$ cat config.mk
export PLATFORM = asap7
export DESIGN_NAME = serial_adder
export DESIGN_NICKNAME = d
export VERILOG_FILES = /design/src/rtl/serial_adder.sv
export SDC_FILE = /design/constraint.sdc
export NUM_CORES = 1
export LEC_CHECK = 0
export BUFFER_PORTS_ARGS = -buffer_cell BUFx4_ASAP7_75t_R
export CORE_UTILIZATION = 57
export CORNER = WC
export CTS_BUF_LIST = BUFx4_ASAP7_75t_R BUFx8_ASAP7_75t_R BUFx16f_ASAP7_75t_R
export CTS_CLUSTER_DIAMETER = 8
export DETAILED_ROUTE_END_ITERATION = 8
export MAX_ROUTING_LAYER = M5
export PLACE_DENSITY = 0.81
export SYNTH_ARGS = -nofsm -noshare
export SYNTH_HDL_FRONTEND = slang
export SYNTH_SLANG_ARGS = --single-unit
$ cat constraint.sdc
# times in ps, capacitances in fF
create_clock -name clk -period 700 [get_ports clk]
set_clock_uncertainty 5 [all_clocks]
set_input_delay 0 -clock clk [delete_from_list [all_inputs] [get_ports clk]]
set_output_delay 0 -clock clk [all_outputs]
set_load 2 [all_outputs]
$ cat src/rtl/serial_adder.sv
// serial_adder: multi-cycle adder computing som = a + b + rin over N bits,
// K bits per clock, with a start/busy/done handshake and a signed-overflow flag.
// Operands are latched on the accept edge. One K-bit slice is added per RUN
// cycle, from the least significant slice upward, with the carry rippling
// between cycles through a single flop. The result registers are updated only
// on the final RUN edge.
module serial_adder #(
  parameter int N = 8,
  parameter int K = 1
) (
  input  logic         clk,
  input  logic         rst_n,
  input  logic         start,
  input  logic [N-1:0] a,
  input  logic [N-1:0] b,
  input  logic         rin,
  output logic         busy,
  output logic         done,
  output logic [N-1:0] som,
  output logic         rout,
  output logic         ovf
);

  // Number of slices, and the width of the slice counter.
  localparam int S  = N / K;
  localparam int IW = (S > 1) ? $clog2(S) : 1;
  localparam logic [IW-1:0] LAST = IW'(S - 1);

  // A slice width that does not divide the operand width cannot be sequenced.
  generate
    if (N < 1 || K < 1 || (N % K) != 0) begin : g_param_check
      $error("serial_adder: N must be >= 1 and K must divide N");
    end
  endgenerate

  typedef enum logic [1:0] {IDLE, RUN, DONE} state_t;

  state_t          state_reg;
  logic [N-1:0]    a_reg;
  logic [N-1:0]    b_reg;
  logic [N-1:0]    acc_reg;
  logic [N-1:0]    acc_next;
  logic            carry_reg;
  logic [IW-1:0]   i_reg;
  logic            busy_reg;
  logic            done_reg;
  logic [N-1:0]    som_reg;
  logic            rout_reg;
  logic            ovf_reg;

  logic [K-1:0]    a_cur;
  logic [K-1:0]    b_cur;
  logic [K:0]      slice_sum;
  logic            msb_cin;

  // Select the operand slice addressed by the slice counter.
  assign a_cur = K'(a_reg >> (K * i_reg));
  assign b_cur = K'(b_reg >> (K * i_reg));

  // K-bit slice adder. The top bit of the result is the carry out of the slice.
  assign slice_sum = {1'b0, a_cur} + {1'b0, b_cur} + {{K{1'b0}}, carry_reg};

  // Carry into the slice MSB is recovered from its sum bit: s = a ^ b ^ cin.
  // On the final slice this is the carry into bit N-1.
  assign msb_cin = slice_sum[K-1] ^ a_cur[K-1] ^ b_cur[K-1];

  // The accumulator gets the current slice sum in slice i; all other slices
  // keep their value.
  generate
    for (genvar gi = 0; gi < S; gi++) begin : g_acc_slice
      assign acc_next[gi*K +: K] = (i_reg == IW'(gi)) ? slice_sum[K-1:0]
                                                      : acc_reg[gi*K +: K];
    end
  endgenerate

  // Control FSM and datapath registers. All outputs are registered.
  always_ff @(posedge clk or negedge rst_n) begin
    if (!rst_n) begin
      state_reg <= IDLE;
      a_reg     <= '0;
      b_reg     <= '0;
      acc_reg   <= '0;
      carry_reg <= 1'b0;
      i_reg     <= '0;
      busy_reg  <= 1'b0;
      done_reg  <= 1'b0;
      som_reg   <= '0;
      rout_reg  <= 1'b0;
      ovf_reg   <= 1'b0;
    end else begin
      case (state_reg)
        IDLE, DONE: begin
          // done is a single-cycle pulse. DONE accepts a new start directly,
          // which allows back-to-back operations.
          done_reg <= 1'b0;
          if (start) begin
            a_reg     <= a;
            b_reg     <= b;
            carry_reg <= rin;
            i_reg     <= '0;
            busy_reg  <= 1'b1;
            state_reg <= RUN;
          end else begin
            state_reg <= IDLE;
          end
        end
        RUN: begin
          // start is ignored here. Only the latched operands are used.
          acc_reg   <= acc_next;
          carry_reg <= slice_sum[K];
          i_reg     <= i_reg + 1'b1;
          if (i_reg == LAST) begin
            som_reg   <= acc_next;
            rout_reg  <= slice_sum[K];
            ovf_reg   <= msb_cin ^ slice_sum[K];
            busy_reg  <= 1'b0;
            done_reg  <= 1'b1;
            state_reg <= DONE;
          end
        end
        default: begin
          busy_reg  <= 1'b0;
          done_reg  <= 1'b0;
          state_reg <= IDLE;
        end
      endcase
    end
  end

  assign busy = busy_reg;
  assign done = done_reg;
  assign som  = som_reg;
  assign rout = rout_reg;
  assign ovf  = ovf_reg;

endmodule
==> results of run 1 <==
## tightest hold or removal path, stage by stage
cell and delay (ps):
BUFx2 23, BUFx4 37, BUFx2 28, AO21x1 30
## through the flow
stage	setup slack, ps	hold WS (ps)	total power [mW]	util [%]	area [um2]
floorplan	85.21	-33.25	0.2310	-	30.40
global placement	25.36	32.21	0.2553	72.43	34.32
detailed placement	23.59	32.21	0.2566	72.43	34.32
CTS	19.56	5.140	0.2926	80.46	38.13
global route	2.423	4.139	0.3039	80.46	38.13
finish	16.84	6.296	0.2929	80.46	38.13
## repair_timing
item,4_1_cts,5_1_grt
setup buffers,0,0
hold endpoints to repair,58,0
hold buffers,39,0
## cells in the final DEF (no fill, tap or decap), types with 2 or more instances in the layout
cell | synthesis | final
OA21x2 | 13 | 13
TIEHIx1 | 1 | 40
BUFx4 | 0 | 38
OR5x1 | 2 | 2
OAI21x1 | 3 | 3
AND2x2 | 7 | 7
AOI221x1 | 2 | 2
BUFx2 | 8 | 42
NOR2x1 | 16 | 16
AO32x1 | 2 | 2
AND3x1 | 9 | 9
AND4x1 | 2 | 2
NAND2x1 | 14 | 14
OR3x1 | 6 | 6
AND5x1 | 4 | 4
DFFASRHQNx1 | 40 | 40
AOI21x1 | 6 | 6
INVx1 | 20 | 20
AO21x1 | 25 | 25
## cells in the mapped netlist (all sizes together) (3+ instances only)
| library cell | n |
|---|---|
| OR3 | 7 |
| OAI21 | 3 |
| AO21 | 25 |
| AND5 | 4 |
| AND2 | 7 |
| AOI21 | 6 |
| DFFASRHQN | 40 |
| OA21 | 13 |
| AND3 | 9 |
| NOR2 | 16 |
| BUF | 10 |
| NAND2 | 14 |
| INV | 21 |
## layout make-up
class	count	area (um2)	area share (%)
clock buffers	8	0.8894	2.333
inverters	21	0.9914	2.600
multi-input cells	117	11.50	30.17
flip-flops and latches	40	15.16	39.77
well taps	50	1.458	3.824
tie cells	40	1.750	4.589
repair buffers	74	6.371	16.71
## cells by family (layout without fill, tap and decap cells)
kind of cell | count (synthesis) | after routing | share of synthesized area, %
xor+xnor | 1 | 1 | 0.5589
other cells | 1 | 40 | 0.1524
flops | 40 | 40 | 52.85
simple gates | 62 | 62 | 19.72
compound gates | 53 | 53 | 19.11
fa+ha+maj | 1 | 1 | 0.7114
buf+inv | 31 | 103 | 6.911
## layer usage
metal / vias to the layer above / share of wire, % / global-route usage (%)
M7: - / 0 / -
M3: 98 / 52 / 17.78
M6: 0 / 0 / -
M4: 20 / 8.8 / 3.568
M1: 816 / - / -
M5: 0 / 3.3 / 2.706
M2: 1140 / 35 / 17.46
## power by group
group / internal, mW / switching [mW]
logic: 0.0736 / 0.0734
clock network: 0.0178 / 0.0159
registers: 0.0925 / 0.0194
## path summary, 6_finish.rpt
kind / start / endpoint / slack, ps
max in group asynchronous: rst_n / carry_reg / 638
setup reg to reg: i_reg[2] / acc_reg[4] / 17
hold reg to reg: som[6] / som[6] / 78
min in group asynchronous: rst_n / b_reg[4] / 14
hold / removal: b[2] / b_reg[2] / 6
setup / recovery: i_reg[2] / acc_reg[4] / 17
==> impl_metrics.ini, run 1 <==
[timing]
finalSetupTns_ps = 0
hold_violations = 0
relSlewSlack_pct = 22.27
fin_crit_sh_pct = 97.59
rsz0062_at_grt = false
fin_crit_ps = 683.2
drv_slew = 0
setup_violations = 0
worst_slew_pin_slew_ps = 248.7
fmax_mhz = 1464

[die]
dieArea_um2 = 82.72
ios = 32
coreArea_um2 = 47.39
die_w_um = 9.095
rows = 25
die_y_um = 9.095
initial_core_util_pct = 60.55

[layout]
fillCellCount = 198
fin_cells = 350
layout.nets = 320
drive_gt1_share_pct = 35.00
syn_to_final_growth_pct = 32.88
diodes = 0

[clock_network]
tritoncts = built
path_clk_slew_ps = 33
cts_made_buffers = 5
cts_buffer_depth = 2
clock-sinks = 40
root_buffer = BUFx4
h-tree-depth = 2
insertion_delay_ps = 79

[synthesis]
ys.flop_type = DFFASRHQNx1
yosys.area.top_type = DFFASRHQNx1
ys_seq_elements = 40
ys_seq_area_share_pct = 52.85
yosysUniqueCellTypes = 27
synth_top_area_share_pct = 52.85
syn_inst = 189
synthTopCellsByArea = DFFASRHQNx1 (53%), AO21x1 (7.6%), NOR2x1 (4.9%), OA21x2 (4.6%), NAND2x1 (4.3%)
synth.avg_cell_area_um2 = 0.1518
yosysWarnings = 1
async_flop_share_pct = 100.0
synthesis.area_um2 = 28.69

[worst_setup_path]
cp_top_family = adder cells
cp_cell_sequence = INVx1 -> AND3x1 -> AO32x1 -> AOI221x1 -> FAx1 -> AND5x1 -> AOI21x1
cp.required_ps = 747
cp-start-kind = flop
crit_cells = 7
rr_worst_depth = 7
cpMaxStageDelayCell = FAx1
path_class = reg2reg
cp.arrival_ps = 730
crit_fanout = 9
endpoint_kind = flop
cp_slowest_stage_delay_ps = 204
cp_num_buf_inv = 1

[detailed_routing]
wirelength_um = 511
via_count = 2074
ant_nets = 0
routed-wl-m3_um = 268
dr.pass1.iters = 4
wl_m2_um = 179
drt_iter0_drc = 33
viasPerCell = 5.926
wl_m4_um = 45
drcViolationCount = 0
wl_per_cell_um = 1.460

[run]
max_cap_violations = 0

[placement]
hpwlAfterDp_um = 341
gp_congestion = 0.5012
portBuffers = 31
dp_cells = 303

[global_route]
grt_pass1_vias = 2012
grt_max_degree = 41
grt_overflow = 0
grt_pass1_wl_um = 878
grt_use_total_pct = 11.09

[power]
ir_drop_mv = 2.235
power_density_nw_per_um2 = 7682
leakagePower_nw = 345.0

[hold_path]
holdPathStages = 4
hold_path_class = in2reg

[status]
status = finished clean
No activity file was read; power rests on OpenSTA's default activity.
==> inputs of run 2 (changes only) <==
==> config.mk (replaced) <==
export PLATFORM = asap7
export DESIGN_NAME = serial_adder
export DESIGN_NICKNAME = d
export VERILOG_FILES = /design/src/rtl/serial_adder.sv
export SDC_FILE = /design/constraint.sdc
export NUM_CORES = 1
export LEC_CHECK = 0
export CORE_UTILIZATION = 62
export CORNER = WC
export CTS_BUF_LIST = BUFx4_ASAP7_75t_R BUFx8_ASAP7_75t_R BUFx16f_ASAP7_75t_R
export CTS_CLUSTER_DIAMETER = 8
export DETAILED_ROUTE_END_ITERATION = 8
export DONT_BUFFER_PORTS = 1
export MAX_ROUTING_LAYER = M5
export PLACE_DENSITY = 0.8
export SYNTH_ARGS = -nofsm -noshare
export SYNTH_HDL_FRONTEND = slang
export SYNTH_SLANG_ARGS = --single-unit
==> run 2 against run 1 <==
  * The flow now finishes with violations (hold timing)
  * Clock power about the same
  * Sequential share of layout area increased by 0.63 points
  * Sequential cell count unchanged
  * Worst setup slack improved by 1.6 ps
  * Critical path type unchanged
  * Largest cell class unchanged
==> impl_metrics.ini, run 2 (synthesis gave the netlist of run 1 again) <==
[power]
leakagePower_nw = 328.0
totalPowerFinal_uw = 298.2
power_density_nw_per_um2 = 7946
ir_drop_mv = 2.253

[timing]
fin_crit_ps = 681.5
setup_violations = 0
fmax_mhz = 1467
relSlewSlack_pct = 24.34
hold_violations = 4
rsz0062_at_grt = false
drv_slew = 0
worst_slew_pin_slew_ps = 242.1
finalSetupTns_ps = 0
fin_crit_sh_pct = 97.36
whs_ps = -1.179

[die]
ios = 32
rows = 24
die_y_um = 8.802
coreArea_um2 = 43.74
initial_core_util_pct = 65.60
dieArea_um2 = 77.48
die_w_um = 8.802

[status]
violations = hold timing
status = finished with violations

[layout]
syn_to_final_growth_pct = 30.79
drive_gt1_share_pct = 35.86
diodes = 0
final_area_um2 = 37.53
final_common_cell = BUFx2
final_cell_mix = BUFx2 (76), DFFASRHQNx1 (40), TIEHIx1 (40)
layout.nets = 324

[placement]
post_dp_cell_area_um2 = 31.03
gp_congestion = 0.5641
hpwlAfterDp_um = 337.1
portBuffers = 0

[clock_network]
cts_made_buffers = 5
root_buffer = BUFx4
path_clk_slew_ps = 34
cts_buffer_depth = 2
h-tree-depth = 2
tritoncts = built
clock-sinks = 40
insertion_delay_ps = 80

[worst_setup_path]
crit_fanout = 12
cp.arrival_ps = 728
reg2reg_slack_ps = 18
startpoint = i_reg[1]
cp-start-kind = flop
path_class = reg2reg
cp.required_ps = 747
endpoint_kind = flop
cp_slowest_stage_delay_ps = 199
cp_cell_sequence = INVx1 -> AND3x1 -> AO21x1 -> AOI221x1 -> FAx1 -> AND5x1 -> AOI21x1
crit_end = acc_reg[1]
timing.rr.start = i_reg[1]
reg2reg_to = acc_reg[1]
cpMaxStageDelayCell = FAx1
rr_worst_depth = 7

[run]
max_cap_violations = 0

[global_route]
grt_use_total_pct = 13.52
grt_max_degree = 41
grt_pass1_wl_um = 1006
grt_pass1_vias = 2056
grt_overflow = 0

[detailed_routing]
dr.pass1.iters = 4
via_count = 2231
wl_per_cell_um = 1.770
ant_nets = 0
drcViolationCount = 0
wirelength_um = 623
drt_iter0_drc = 37
viasPerCell = 6.338

[hold_path]
hold_path_class = in2async
run 2: cell count changes in the layout (fill, tap and decap cells not counted), sizes merged:
cell	before	now
BUF	82	86
run 2: metrics by stage:
step	setup WS (ps)	instances	util, %
2_1_floorplan	85.21	228	-
3_3_place_gp	45.73	269	70.93
3_5_place_dp	33.89	269	70.93
4_1_cts	32.70	352	85.80
5_1_grt	1.945	352	85.80
6_report	18.47	352	85.80
run 2: area by class of cell:
class	count	area (um2)
Clock buffer	8	0.8894
Fill cell	148	6.211
Tie cell	40	1.750
Timing Repair Buffer	78	5.832
Sequential cell	40	15.16
Multi-Input combinational cell	117	11.50
Inverter	21	0.9914
Tap cell	48	1.400
run 2: critical path, delay by kind of cell (launching register included):
family	cells	cell delay [ps]
buffers and inverters	1	80
AOI/OAI and AO/OA	3	85
and+or+nand+nor	2	136
adders and majority gates	1	199
DFF	1	147
run 2: worst min-delay path by stage:
| stage | slack [ps] | cells past startpoint | start | to |
|---|---|---|---|---|
| 2_1_floorplan | -33 | 0 | rst_n | a_reg[0] |
| 3_5_place_dp | -32 | 0 | rst_n | som[0] |
| 3_3_place_gp | -32 | 0 | rst_n | som[0] |
| 5_1_grt | 5 | 5 | rst_n | som[0] |
| 4_1_cts | 2 | 5 | rst_n | som[0] |
| 6_report | -1 | 5 | rst_n | som[6] |
run 2: what timing repair did:
action	4_1_cts	5_1_grt
hold buffers	75	0
setup endpoints to repair	0	2
endpoints found under the hold margin	61	0
setup buffers	0	0
run 2: routing by layer:
layer	GRT usage (%)	vias to the layer above	wire length, um
M1	-	824	-
M2	22.77	1191	199
M3	21.48	195	330
M4	3.271	21	72
M5	2.974	0	20
M6	-	0	0
M7	-	-	0
run 2: power by group:
group / internal [mW] / total (mW) / switching (mW)
combinational: 0.0727 / 0.152 / 0.0793
clock: 0.0178 / 0.0340 / 0.0162
sequential: 0.0925 / 0.112 / 0.0194
==> inputs of run 3 (changes only) <==
==> constraint.sdc (replaced) <==
# times in ps, capacitances in fF
create_clock -name clk -period 630 [get_ports clk]
set_clock_uncertainty 5 [all_clocks]
set_input_delay 0 -clock clk [delete_from_list [all_inputs] [get_ports clk]]
set_output_delay 0 -clock clk [all_outputs]
set_load 2 [all_outputs]
==> run 3 against run 2 <==
  * The run now ends clean
  * Largest power group unchanged
  * Highest routed layer unchanged
  * Clock-buffer cell count is the same
  * Cell count up 0.28%
  * Critical endpoint unchanged
  * Critical path type unchanged
  * Register-to-register slack improved by 5 ps
==> impl_metrics.ini, run 3 (synthesis gave the netlist of run 1 again) <==
[status]
status = finished clean

[clock_network]
path_clk_slew_ps = 36
tritoncts = built
root_buffer = BUFx4
h-tree-depth = 2
clock-sinks = 40
cts_buffer_depth = 2
insertion_delay_ps = 81
cts_hold_buf = 75
cts_setup_buffers = 0
cts_made_buffers = 5

[placement]
dp_cells = 270
preCtsSetupSlack_ps = 58.62
gp_congestion = 0.5315
post_dp_cell_area_um2 = 31.10
hpwlAfterDp_um = 333.2
portBuffers = 0

[layout]
drive_gt1_share_pct = 36.07
final_area_um2 = 37.60
finalCoreUtilization_pct = 85.97
multiInputGateArea_um2 = 11.50
fin_cells = 353
final_common_cell = BUFx2
syn_to_final_growth_pct = 31.05
fillCellCount = 146
final_cell_mix = BUFx2 (77), DFFASRHQNx1 (40), TIEHIx1 (40)
seq_area_um2 = 15.16
layout.nets = 325
diodes = 0

[timing]
setup_ws_ps = 22.97
rsz0062_at_grt = false
drv_slew = 0
finalSetupTns_ps = 0
fin_crit_sh_pct = 96.35
hold_violations = 0
fmax_mhz = 1647
setup_violations = 0
whs_ps = 3.003
fin_crit_ps = 607.0
relSlewSlack_pct = 40.17
worst_slew_pin_slew_ps = 191.5

[detailed_routing]
dr.pass1.iters = 4
wl_m2_um = 193
viasPerCell = 6.592
wl_m4_um = 88
ant_nets = 0
via_count = 2327
wirelength_um = 644
drcViolationCount = 0
drt_iter0_drc = 51
wl_per_cell_um = 1.824
routed-wl-m3_um = 340

[worst_setup_path]
reg2reg_to = acc_reg[1]
cp_num_buf_inv = 2
crit_fanout = 17
reg2reg_slack_ps = 23
cp_top_family = buffers and inverters
cp_cell_sequence = BUFx2 -> AND3x1 -> AO32x1 -> AOI221x1 -> FAx1 -> BUFx2 -> AND5x1 -> AOI21x1
path_class = reg2reg
endpoint_kind = flop
cp-start-kind = flop
cpMaxStageDelayCell = FAx1
cpMostUsedCell = BUFx2
timing.rr.start = i_reg[1]
rr_worst_depth = 8
cp.arrival_ps = 652
cp.required_ps = 675
cp_slowest_stage_delay_ps = 116
crit_cells = 8

[power]
leakagePower_nw = 328.9
switching_share_pct = 38.91
ir_drop_mv = 2.796
switchingPower_uw = 131.7
p_comb_share_pct = 52.7
power_density_nw_per_um2 = 9003
pwr-share-clk_pct = 11.2
totalPowerFinal_uw = 338.5
p_int_uw = 206.5
seq_power_share_pct = 36.1

[global_route]
grt_use_total_pct = 14.10
grt_pass1_vias = 2131
grt_overflow = 0
grt_max_degree = 41
grt_pass1_wl_um = 1049

[die]
die_y_um = 8.802
initial_core_util_pct = 65.60
ios = 32
coreArea_um2 = 43.74
dieArea_um2 = 77.48
die_w_um = 8.802
rows = 24

[hold_path]
hold_path_class = in2async

[run]
max_cap_violations = 0
-- run 3: worst max-delay path by stage --
| stage | to | from |
|---|---|---|
| finish | acc_reg[1] | i_reg[1] |
| global route | acc_reg[1] | i_reg[1] |
| CTS | acc_reg[1] | i_reg[1] |
| detailed placement | acc_reg[1] | i_reg[1] |
| global placement | acc_reg[1] | i_reg[1] |
| floorplan | acc_reg[1] | i_reg[2] |
-- run 3: worst min-delay path, cell delays in order --
cell and delay (ps):
BUFx2 19, BUFx2 23, BUFx2 25, BUFx6f 21
BUFx6f 47
-- run 3: layout make-up --
class / count / share of cell area [%]
flip-flops and latches: 40 / 40.33
clock buffers: 8 / 2.365
repair buffers: 79 / 15.70
well taps: 48 / 3.722
multi-input cells: 117 / 30.59
tie cells: 40 / 4.653
inverters: 21 / 2.637
-- run 3: per-layer routing --
| metal | vias up | part of all wire [%] | global-route usage, % |
|---|---|---|---|
| M1 | 826 | - | - |
| M2 | 1234 | 30 | 22.66 |
| M3 | 238 | 53 | 23.16 |
| M4 | 29 | 14 | 3.217 |
| M5 | 0 | 3.4 | 3.423 |
| M6 | 0 | 0 | - |
| M7 | - | 0 | - |
-- run 3: power groups by stage --
stage          clock (mW)  sequential, mW  combinational [mW]
2_1_floorplan           0           0.121               0.135
3_3_place_gp            0           0.123               0.146
3_5_place_dp            0           0.123               0.149
4_1_cts            0.0373           0.121               0.171
5_1_grt            0.0397           0.123               0.185
6_report           0.0378           0.122               0.179
